[src/rtl/rom_reader.sv]
// Burst read engine: walks a wrapping rom address range and streams the words out with a last flag.
// Latency: start in cycle 0 -> rom_en in cycle 1 -> m_valid in cycle 3; one word per cycle while m_ready is high.
// Backpressure: reads are throttled so that queued words plus outstanding reads never exceed 4; m_data/m_last hold while stalled.
//
// Ports:
//   clk, rst            clock and synchronous active-high reset (shared with the rom)
//   start, base, count  burst command; accepted only while idle (busy == 0)
//   busy, done          busy spans accepted start through the done cycle; done is a 1-cycle pulse
//   rom_en, rom_adr     read request to the rom; rom_dat returns the word one cycle later
//   m_valid, m_ready    output stream handshake; m_data is the word, m_last marks the final word
module rom_reader #(
    parameter int WIDTH = 8,
    parameter int DEPTH = 4096,
    localparam int AW = $clog2(DEPTH)
) (
    input  logic             clk,
    input  logic             rst,
    input  logic             start,
    input  logic [AW-1:0]    base,
    input  logic [AW:0]      count,
    output logic             busy,
    output logic             done,
    output logic             rom_en,
    output logic [AW-1:0]    rom_adr,
    input  logic [WIDTH-1:0] rom_dat,
    output logic             m_valid,
    input  logic             m_ready,
    output logic [WIDTH-1:0] m_data,
    output logic             m_last
);

    typedef enum logic [1:0] {
        S_IDLE  = 2'd0,
        S_READ  = 2'd1,
        S_DRAIN = 2'd2,
        S_DONE  = 2'd3
    } state_t;

    localparam logic [AW-1:0] LAST_ADR = AW'(DEPTH - 1);
    localparam logic [AW:0]   ONE_CNT  = (AW + 1)'(1);

    state_t            state_q, state_d;
    logic [AW-1:0]     addr_q, addr_d;
    logic [AW:0]       issue_left_q, issue_left_d;
    logic [AW:0]       beats_left_q, beats_left_d;

    // v1_q marks that the rom's data register loads a word for us this cycle,
    // i.e. rom_dat is valid now and gets pushed into the FIFO at the next edge.
    logic              v1_q;

    logic [WIDTH-1:0]  mem_q [4];
    logic [1:0]        wr_ptr_q, rd_ptr_q;
    logic [2:0]        occ_q, occ_d;

    logic              issue;
    logic              push;
    logic              pop;
    logic [3:0]        pending;

    // Counting the read whose data is still in the rom register keeps the
    // FIFO from ever being offered a fifth word.
    assign pending = {1'b0, occ_q} + {3'b000, v1_q};
    assign issue   = (state_q == S_READ) && (pending < 4'd4);
    assign push    = v1_q;
    assign pop     = m_valid && m_ready;

    assign rom_en  = issue;
    assign rom_adr = addr_q;
    assign busy    = (state_q != S_IDLE);
    assign done    = (state_q == S_DONE);
    assign m_valid = (occ_q != 3'd0);
    // Gating with m_valid keeps stale FIFO contents off the bus when empty.
    assign m_data  = m_valid ? mem_q[rd_ptr_q] : '0;
    assign m_last  = m_valid && (beats_left_q == ONE_CNT);

    always_comb begin
        state_d      = state_q;
        addr_d       = addr_q;
        issue_left_d = issue_left_q;
        beats_left_d = beats_left_q;
        occ_d        = occ_q;

        case (state_q)
            S_IDLE: begin
                if (start) begin
                    addr_d       = base;
                    issue_left_d = count;
                    beats_left_d = count;
                    state_d      = (count == '0) ? S_DONE : S_READ;
                end
            end
            S_READ: begin
                if (issue && (issue_left_q == ONE_CNT)) begin
                    state_d = S_DRAIN;
                end
            end
            S_DRAIN: begin
                if (pop && (beats_left_q == ONE_CNT)) begin
                    state_d = S_DONE;
                end
            end
            S_DONE: begin
                state_d = S_IDLE;
            end
            default: begin
                state_d = S_IDLE;
            end
        endcase

        if (issue) begin
            addr_d       = (addr_q == LAST_ADR) ? '0 : addr_q + 1'b1;
            issue_left_d = issue_left_q - ONE_CNT;
        end

        if (pop) begin
            beats_left_d = beats_left_q - ONE_CNT;
        end

        case ({push, pop})
            2'b10:   occ_d = occ_q + 3'd1;
            2'b01:   occ_d = occ_q - 3'd1;
            default: occ_d = occ_q;
        endcase
    end

    always_ff @(posedge clk) begin
        if (rst) begin
            state_q      <= S_IDLE;
            addr_q       <= '0;
            issue_left_q <= '0;
            beats_left_q <= '0;
            v1_q         <= 1'b0;
            wr_ptr_q     <= 2'd0;
            rd_ptr_q     <= 2'd0;
            occ_q        <= 3'd0;
        end else begin
            state_q      <= state_d;
            addr_q       <= addr_d;
            issue_left_q <= issue_left_d;
            beats_left_q <= beats_left_d;
            v1_q         <= issue;
            occ_q        <= occ_d;
            if (push) begin
                wr_ptr_q <= wr_ptr_q + 2'd1;
            end
            if (pop) begin
                rd_ptr_q <= rd_ptr_q + 2'd1;
            end
        end
    end

    // Storage needs no reset: occupancy and pointers decide what is visible.
    always_ff @(posedge clk) begin
        if (!rst && push) begin
            mem_q[wr_ptr_q] <= rom_dat;
        end
    end

endmodule

[config.mk]
export PLATFORM = ihp-sg13g2
export DESIGN_NAME = rom_reader
export DESIGN_NICKNAME = d
export VERILOG_FILES = /design/src/rtl/rom_reader.sv
export SDC_FILE = /design/constraint.sdc
export NUM_CORES = 1
export LEC_CHECK = 0
export BUFFER_PORTS_ARGS = -buffer_cell sg13g2_buf_2
export CAP_MARGIN = 20
export CORE_ASPECT_RATIO = 2
export CORE_MARGIN = 17
export CORE_UTILIZATION = 62
export DETAILED_ROUTE_END_ITERATION = 8
export GPL_TIMING_DRIVEN = 0
export PLACE_DENSITY = 0.95
export SLEW_MARGIN = 20
export SYNTH_ARGS = -nofsm -noshare
export SYNTH_HDL_FRONTEND = slang
export SYNTH_SLANG_ARGS = --single-unit
[constraint.sdc]
create_clock -name clk -period 3.4 [get_ports clk]
set_clock_uncertainty 0.15 [all_clocks]
set_input_delay 0.68 -clock clk [delete_from_list [all_inputs] [get_ports clk]]
set_output_delay 0.68 -clock clk [all_outputs]
set_load 0.03 [all_outputs]
==> impl_metrics.toml, run 1 <==
[global_routing]
grt_pass1_wl_um = 26700
grt_max_degree = 17
grt_use_total = 0.109
grt_antenna_before_repair = 0
grt_pass1_vias = 3901
overflow = 0

[worst_setup_path]
path_common_cell = "buf_1"
reg2reg_from = "state_q[1]"
start_kind = "flip-flop"
criticalPathCategory = "reg -> out"
required_ns = 2.57
ff2ff_setup_slack_ns = 1.49
worst-path-max-fanout = 8
cpPeakStageDelay_ns = 0.18
crit_start = "occ_q[0]"
arrival_ns = 1.40
crit_chain = "buf_8 -> nor3_2 -> inv_1 -> buf_1 -> buf_1 -> and2_1 -> buf_2"
critical_path.slowest_cell = "dfrbpq_1"
endpoint_kind = "output pin"

[run]
maxCapViolCount = 0

[clock_tree]
clock_sinks = 82
clock_tree.root_cell = "buf_8"
clk_latency_ns = 0.30
cts_resized = 0
cts_max_level = 4
cts_hold_buf = 0
tritoncts = "done"
cts_setup_buffers = 0
cts_inserted_buffers = 17
clkTransAtPathRegs_ns = 0.03
cts_buffer_depth = 2

[synthesis]
synth_seq_area_share = 0.500
netlist_instances = 439
synth.largest_area_cell = "dfrbpq_1"
synth.most_common_cell = "dfrbpq_1"
yosys_warnings = 1
synth_cell_types = 38
synth-main-ff-cell = "dfrbpq_1"
synth_top_area_frac = 0.500
syn_area_per_cell_um2 = 18.3
synth_common_cells = "dfrbpq_1, nor2_1, mux2_1"
synthTopCellsByArea = "dfrbpq_1, mux2_1, a21oi_1, nor2_1, mux4_1"
postSynthRegisterBits = 82
netlist_area_um2 = 8030

[die]
die_area_um2 = 22300
die-width_um = 114
start_util = 0.631
die_h_um = 195
rows = 42
ios = 62
taps = 0
core-area_um2 = 12700

[placement]
portBuffers = 60
place.gp.congestion = 0.501
place_area_um2 = 9290
dp_hpwl_um = 13300
pre_cts_ws_ns = 1.15
dpl.cell_count = 597

[detailed_routing]
antenna_left = 0
first_iter_violations = 418
drc = 0
vias = 4000
routed_via_density = 6.37
drt-total-wl_um = 17100
drt_pass1_iterations = 4
post_drt_wl_per_cell_um = 27.2

[timing]
tns_ns = 0
fin_ws_ns = 1.17
hold_ws_ns = 0.155
clock.fmax_mhz = 449
worstMarginPinSlew_ns = 0.418
slew_viol_final = 0
setup_violations = 0
finalHoldViolCount = 0
slew-limit-headroom = 0.833
min_period_ns = 2.23
drv_fanout = 1
grt_setup_unrepaired = "no"
period_share = 0.655

[final_layout]
diodes = 0
final_cells = 628
syn_to_final_growth_pct = 25.9
drive_above_1_share = 0.159
final_cell_area_um2 = 10100
layout.nets = 653

[hold_path]
hp-class = "reg -> reg"
min-delay-start = "issue_left_q[11]"

[outcome]
failed_checks = "fanout limit"
status = "finished, violations left"

[power_and_ir_drop]
p_per_area_nw_per_um2 = 354
p_leak_nw = 237
peakVddDrop_mv = 3.76
-- worst max-delay path: cells and delay by family, from the launching register on --
kind	cells	cell delay, ns
buffers and inverters	5	0.63
DFF	1	0.18
and+or+nand+nor	2	0.29
-- cells by family after synthesis --
group | after synthesis | share of synthesized area
AOI/OAI and AO/OA | 85 | 0.108
xor gates and xnor gates | 8 | 0.0145
buffers and inverters | 45 | 0.0504
DFF | 82 | 0.500
muxes | 51 | 0.135
other | 1 | 0.000903
and+or+nand+nor | 167 | 0.191
-- sequential cells by signal, summed over array words and instances (netlist names), named ones only --
signal	flops
rd_ptr_q	2
mem_q	32
issue_left_q	13
beats_left_q	13
push	1
state_q	2
rom_adr	12
occ_q	3
wr_ptr_q	2
-- final timing paths --
kind / end / cells past startpoint
worst max-delay path: m_data[6] / 7
worst max register to register: issue_left_q[4] / 10
worst min-delay path: issue_left_q[11] / 2
worst min register to register: issue_left_q[11] / 2
-- report_power, final --
group,internal [mW],switching (mW),total [mW]
logic,0.389,0.465,0.854
clock network,0.716,0.327,1.04
registers,1.58,0.103,1.68
-- cell type report --
cell class | count | area (µm²)
Sequential cell | 82 | 4020
Multi-Input combinational cell | 311 | 3610
Fill cell | 493 | 2610
Clock buffer | 17 | 749
Timing Repair Buffer | 77 | 668
Tie cell | 82 | 595
Buffer | 29 | 316
Inverter | 16 | 88.9
Clock inverter | 14 | 76.2
-- layout by cell type, fill, tap and decap left out, drive strengths merged --
master	netlist	routed
a22oi	16	16
a21oi	36	36
a21o	3	3
inv	16	30
nand3b	5	5
nand4	6	6
nand2b	3	3
dfrbpq	82	82
nor3	15	15
or2	4	4
nor2	44	44
mux4	8	8
xnor2	4	4
a221oi	10	10
and4	2	2
o21ai	20	20
or4	2	2
or3	3	3
xor2	4	4
nand3	17	17
and3	3	3
tiehi	1	82
nor4	11	11
nand2	25	25
and2	22	22
nor2b	5	5
buf	29	123
mux2	43	43
-- per-layer routing --
layer	wire length, µm	GRT usage	vias to the layer above	share of wire
Metal1	-	-	1929	-
Metal2	9650	0.315	1813	0.56
Metal5	0	0	-	0
Metal4	2020	0.0165	0	0.12
Metal3	5440	0.125	258	0.32
-- stage by stage --
stage / power (mW) / utilization
6_report: 3.58 / 0.795
5_1_grt: 3.71 / 0.795
4_1_cts: 3.58 / 0.795
3_5_place_dp: 2.52 / 0.730
3_3_place_gp: 2.46 / 0.720
2_1_floorplan: 2.27 / -
Note: power is estimated with default switching activity, not from simulation.
==> run 2, diff against run 1 <==
Settings changed: ABC_AREA set to 1, CORE_UTILIZATION 62 to 53, PLACE_DENSITY 0.95 to 0.88.
Clock period 3.4 ns to 1.9 ns, I/O delays scaled along.
==> impl_metrics.toml, run 2 <==
[detailed_routing]
routed_via_density = 6.23
vias = 4775
first_iter_violations = 447
top_layer = "Metal4"
drc = 0
wl_metal2_um = 10700
drt-total-wl_um = 20000
post_drt_wl_per_cell_um = 26.0
wl_metal3_um = 6330
antenna_left = 0
drt_pass1_iterations = 5
wl_metal4_um = 2880

[timing]
slew-limit-headroom = 0.877
tns_ns = 0
finalHoldViolCount = 0
worstMarginPinSlew_ns = 0.309
setup_violations = 0
clock.fmax_mhz = 555
fin_ws_ns = 0.0987
slew_viol_final = 0
hold_ws_ns = 0.115
period_share = 0.948
drv_fanout = 1
min_period_ns = 1.80

[global_routing]
grt_use_total = 0.110
overflow = 0
grt_antenna_before_repair = 0
grt_pass1_wl_um = 30600
grt_max_degree = 17
grt_pass1_vias = 4331

[final_layout]
final_cell_mix = "nand2_1, tiehi, dfrbpq_1, o21ai_1, buf_2"
regMostFlops = "mem_q"
layout_commonest_cell = "nand2_1"
drive_above_1_share = 0.158
layout.nets = 792
syn_to_final_growth_pct = 26.8
diodes = 0
largest_registers = "mem_q x32, beats_left_q x13, issue_left_q x13"
largest_register_ffs = 32

[die]
start_util = 0.541
ios = 62
die_h_um = 210
die_area_um2 = 25600
taps = 0
rows = 46
core-area_um2 = 15200
die-width_um = 122

[clock_tree]
clock_tree.root_cell = "buf_8"
cts_inserted_buffers = 17
clock_sinks = 82
clk_latency_ns = 0.30
cts_max_level = 4
clkTransAtPathRegs_ns = 0.03
cts_hold_buf = 0
cts_buffer_depth = 2
tritoncts = "done"

[synthesis]
synthTopCellsByArea = "dfrbpq_1, o21ai_1, nand2_1, a21oi_1, nor2_1"
synth_top_area_frac = 0.489
netlist_instances = 567
postSynthRegisterBits = 82
syn_area_per_cell_um2 = 14.5
yosys_warnings = 1
synth_seq_area_share = 0.489
synth_common_cells = "nand2_1, dfrbpq_1, o21ai_1"
synth_cell_types = 32
netlist_area_um2 = 8220
synth.most_common_cell = "nand2_1"
synth-main-ff-cell = "dfrbpq_1"
synth.largest_area_cell = "dfrbpq_1"

[worst_setup_path]
endpoint_kind = "output pin"
worst-path-max-fanout = 8
reg2reg_from = "push"
start_kind = "flip-flop"
criticalPathCategory = "reg -> out"
crit_start = "push"
arrival_ns = 1.27
required_ns = 1.37

[run]
maxCapViolCount = 0

[placement]
portBuffers = 61
dp_hpwl_um = 16300
place.gp.congestion = 0.550
pre_cts_ws_ns = -0.0450

[outcome]
failed_checks = "fanout limit"
status = "finished, violations left"

[power_and_ir_drop]
p_per_area_nw_per_um2 = 734
p_leak_nw = 357
peakVddDrop_mv = 7.52

[hold_path]
hp-class = "in -> reg"
min-delay-start = "rom_dat[5]"
run 2: cells by family after synthesis:
| logic type | synth area share |
|---|---|
| compound gates | 0.185 |
| xor+xnor | 0.0141 |
| buf+inv | 0.0645 |
| flops | 0.489 |
| other cells | 0.000883 |
| simple gates | 0.247 |
run 2: power breakdown:
group	internal [mW]	switching, mW	total, mW
registers	3.06	0.270	3.33
clock network	1.28	0.580	1.86
logic	0.886	1.57	2.45
total	5.23	2.42	7.65
run 2: cell type report:
class,instances,area (µm²)
tie cells,82,595
fillers,754,4770
repair buffers,89,775
flip-flops and latches,82,4020
clock buffers,17,749
inverters,58,330
plain buffers,25,196
clock inverters,14,76.2
multi-input cells,400,3680
run 2: stage by stage:
| stage | cells | power (mW) | utilization | area (µm²) |
|---|---|---|---|---|
| after floorplan | 648 | 4.90 | - | 8810 |
| after global placement | 709 | 5.48 | 0.616 | 9360 |
| after detailed placement | 734 | 5.71 | 0.628 | 9540 |
| after CTS | 766 | 7.61 | 0.683 | 10400 |
| after global routing | 767 | 8.02 | 0.686 | 10400 |
| final | 767 | 7.65 | 0.686 | 10400 |
run 2: critical path, cell delays in order, from the launching register on:
cell      delay, ns
dfrbpq_2       0.20
inv_2          0.06
nor2_1         0.07
nor3_2         0.12
nand2_2        0.12
inv_4          0.05
buf_4          0.12
buf_2          0.11
buf_4          0.12
run 2: what timing repair did:
item / in CTS / in global routing
setup buffers: 2 / 1
resized for setup: 4 / 8
pin swaps: 2 / 2
endpoints found under the setup margin: 8 / 10
run 2: final timing paths:
| check | to | slack (ns) | cells after the start |
|---|---|---|---|
| max | rom_en | 0.1 | 8 |
| min | mem_q[3][5] | 0.11 | 3 |
| max reg2reg | rom_adr[6] | 0.24 | 10 |
| min reg2reg | mem_q[1][4] | 0.14 | 2 |
run 2: metal layers:
metal | up-vias | global-route usage
Metal5 | - | 0
Metal4 | 0 | 0.0165
Metal3 | 326 | 0.120
Metal2 | 2166 | 0.323
Metal1 | 2283 | -
==> run 3, diff against run 2 <==
Settings changed: ABC_AREA 1 to not set, CORE_UTILIZATION 53 to 52, PLACE_DENSITY 0.88 to 0.87.
==> impl_metrics.toml, run 3 (synthesis gave the netlist of run 1 again) <==
[die]
die-width_um = 122
die_h_um = 210
rows = 46
die_area_um2 = 25600
taps = 0
ios = 62
start_util = 0.529
core-area_um2 = 15200

[global_routing]
use_metal4 = 0.0174
overflow = 0
grt_util_metal3 = 0.119
grt_max_degree = 17
grt_antenna_before_repair = 0
grt_pass1_wl_um = 27000
grt_use_total = 0.0962
top_usage_layer = "Metal2"
grt_pass1_vias = 4009
grt_use_metal2 = 0.262

[clock_tree]
clock_sinks = 82
clk_latency_ns = 0.30
clkTransAtPathRegs_ns = 0.03
tritoncts = "done"
cts_max_level = 4
clock_tree.root_cell = "buf_8"
cts_buffer_depth = 2
cts_inserted_buffers = 17

[placement]
place.gp.congestion = 0.547
dp_hpwl_um = 13600
place_area_um2 = 9290
pre_cts_ws_ns = -0.0838
portBuffers = 60

[timing]
fin_ws_ns = 0.0787
clock.fmax_mhz = 549
period_share = 0.959
setup_violations = 0
slew_viol_final = 0
drv_fanout = 1
worstMarginPinSlew_ns = 0.412
min_period_ns = 1.82
finalHoldViolCount = 0
slew-limit-headroom = 0.836
tns_ns = 0

[worst_setup_path]
start_kind = "flip-flop"
arrival_ns = 1.29
endpoint_kind = "output pin"
criticalPathCategory = "reg -> out"
required_ns = 1.37
worst-path-max-fanout = 8

[detailed_routing]
post_drt_wl_per_cell_um = 27.5
routed_via_density = 6.38
drt-total-wl_um = 17300
first_iter_violations = 434
drc = 0
antenna_left = 0
drt_pass1_iterations = 5
vias = 4008

[final_layout]
final_cell_area_um2 = 10200
largest_registers = "mem_q x32, beats_left_q x13, issue_left_q x13"
final_cell_mix = "dfrbpq_1, tiehi, buf_2, nor2_1, mux2_1"
layout.nets = 653
fillerInstances = 727
syn_to_final_growth_pct = 26.6
multi_input_area_um2 = 3610
diodes = 0
seqCellArea_um2 = 4020
regMostFlops = "mem_q"
drive_above_1_share = 0.169
largest_register_ffs = 32

[power_and_ir_drop]
p_per_area_nw_per_um2 = 632
p_leak_nw = 380
peakVddDrop_mv = 4.61
report.power.total_mw = 6.43

[outcome]
failed_checks = "fanout limit"
status = "finished, violations left"

[hold_path]
hp-class = "in -> reg"

[run]
maxCapViolCount = 0
==> run 3: area by class of cell <==
class,instances,share of cell area
Timing Repair Buffer,78,0.0708
Inverter,16,0.00874
Tie cell,82,0.0585
Multi-Input combinational cell,311,0.354
Clock buffer,17,0.0736
Buffer,28,0.0317
Clock inverter,14,0.00749
Sequential cell,82,0.395
==> run 3: per-stage QoR <==
step / instances / util / hold slack (ns)
2_1_floorplan: 520 / - / 0.128
3_3_place_gp: 580 / 0.603 / 0.141
3_5_place_dp: 597 / 0.612 / 0.149
4_1_cts: 628 / 0.668 / 0.0968
5_1_grt: 628 / 0.670 / 0.105
6_report: 628 / 0.670 / 0.107
==> run 3: worst max-delay path, cell delays in order (launching register included) <==
cell and delay (ns):
dfrbpq_1 0.19, buf_8 0.08, buf_4 0.11, and3_1 0.12
buf_4 0.10, or3_1 0.10, buf_8 0.09, inv_2 0.04
buf_8 0.09, buf_8 0.08
==> run 3: repair_timing <==
item	4_1_cts	5_1_grt
hold endpoints to repair	0	0
setup endpoints to repair	10	21
setup buffers	0	1
resized for setup	8	5
hold buffers	0	0
pin swaps	1	1
==> run 3: path summary, 6_finish.rpt <==
| path | start | endpoint | slack, ns | cells after the start |
|---|---|---|---|---|
| setup / recovery | push | rom_en | 0.08 | 9 |
| hold / removal | base[9] | rom_adr[9] | 0.11 | 3 |
| hold reg to reg | mem_q[0][6] | mem_q[0][6] | 0.17 | 1 |
| setup reg to reg | push | issue_left_q[11] | 0.12 | 10 |
==> run 3: metal layers <==
layer | wire length, µm | vias up
Metal5 | 2 | -
Metal3 | 5990 | 213
Metal1 | - | 1931
Metal2 | 9680 | 1862
Metal4 | 1630 | 2
==> run 3: where the power goes <==
group | internal [mW] | switching (mW) | total [mW]
sequential | 2.83 | 0.213 | 3.04
clock | 1.28 | 0.570 | 1.85
combinational | 0.729 | 0.807 | 1.54
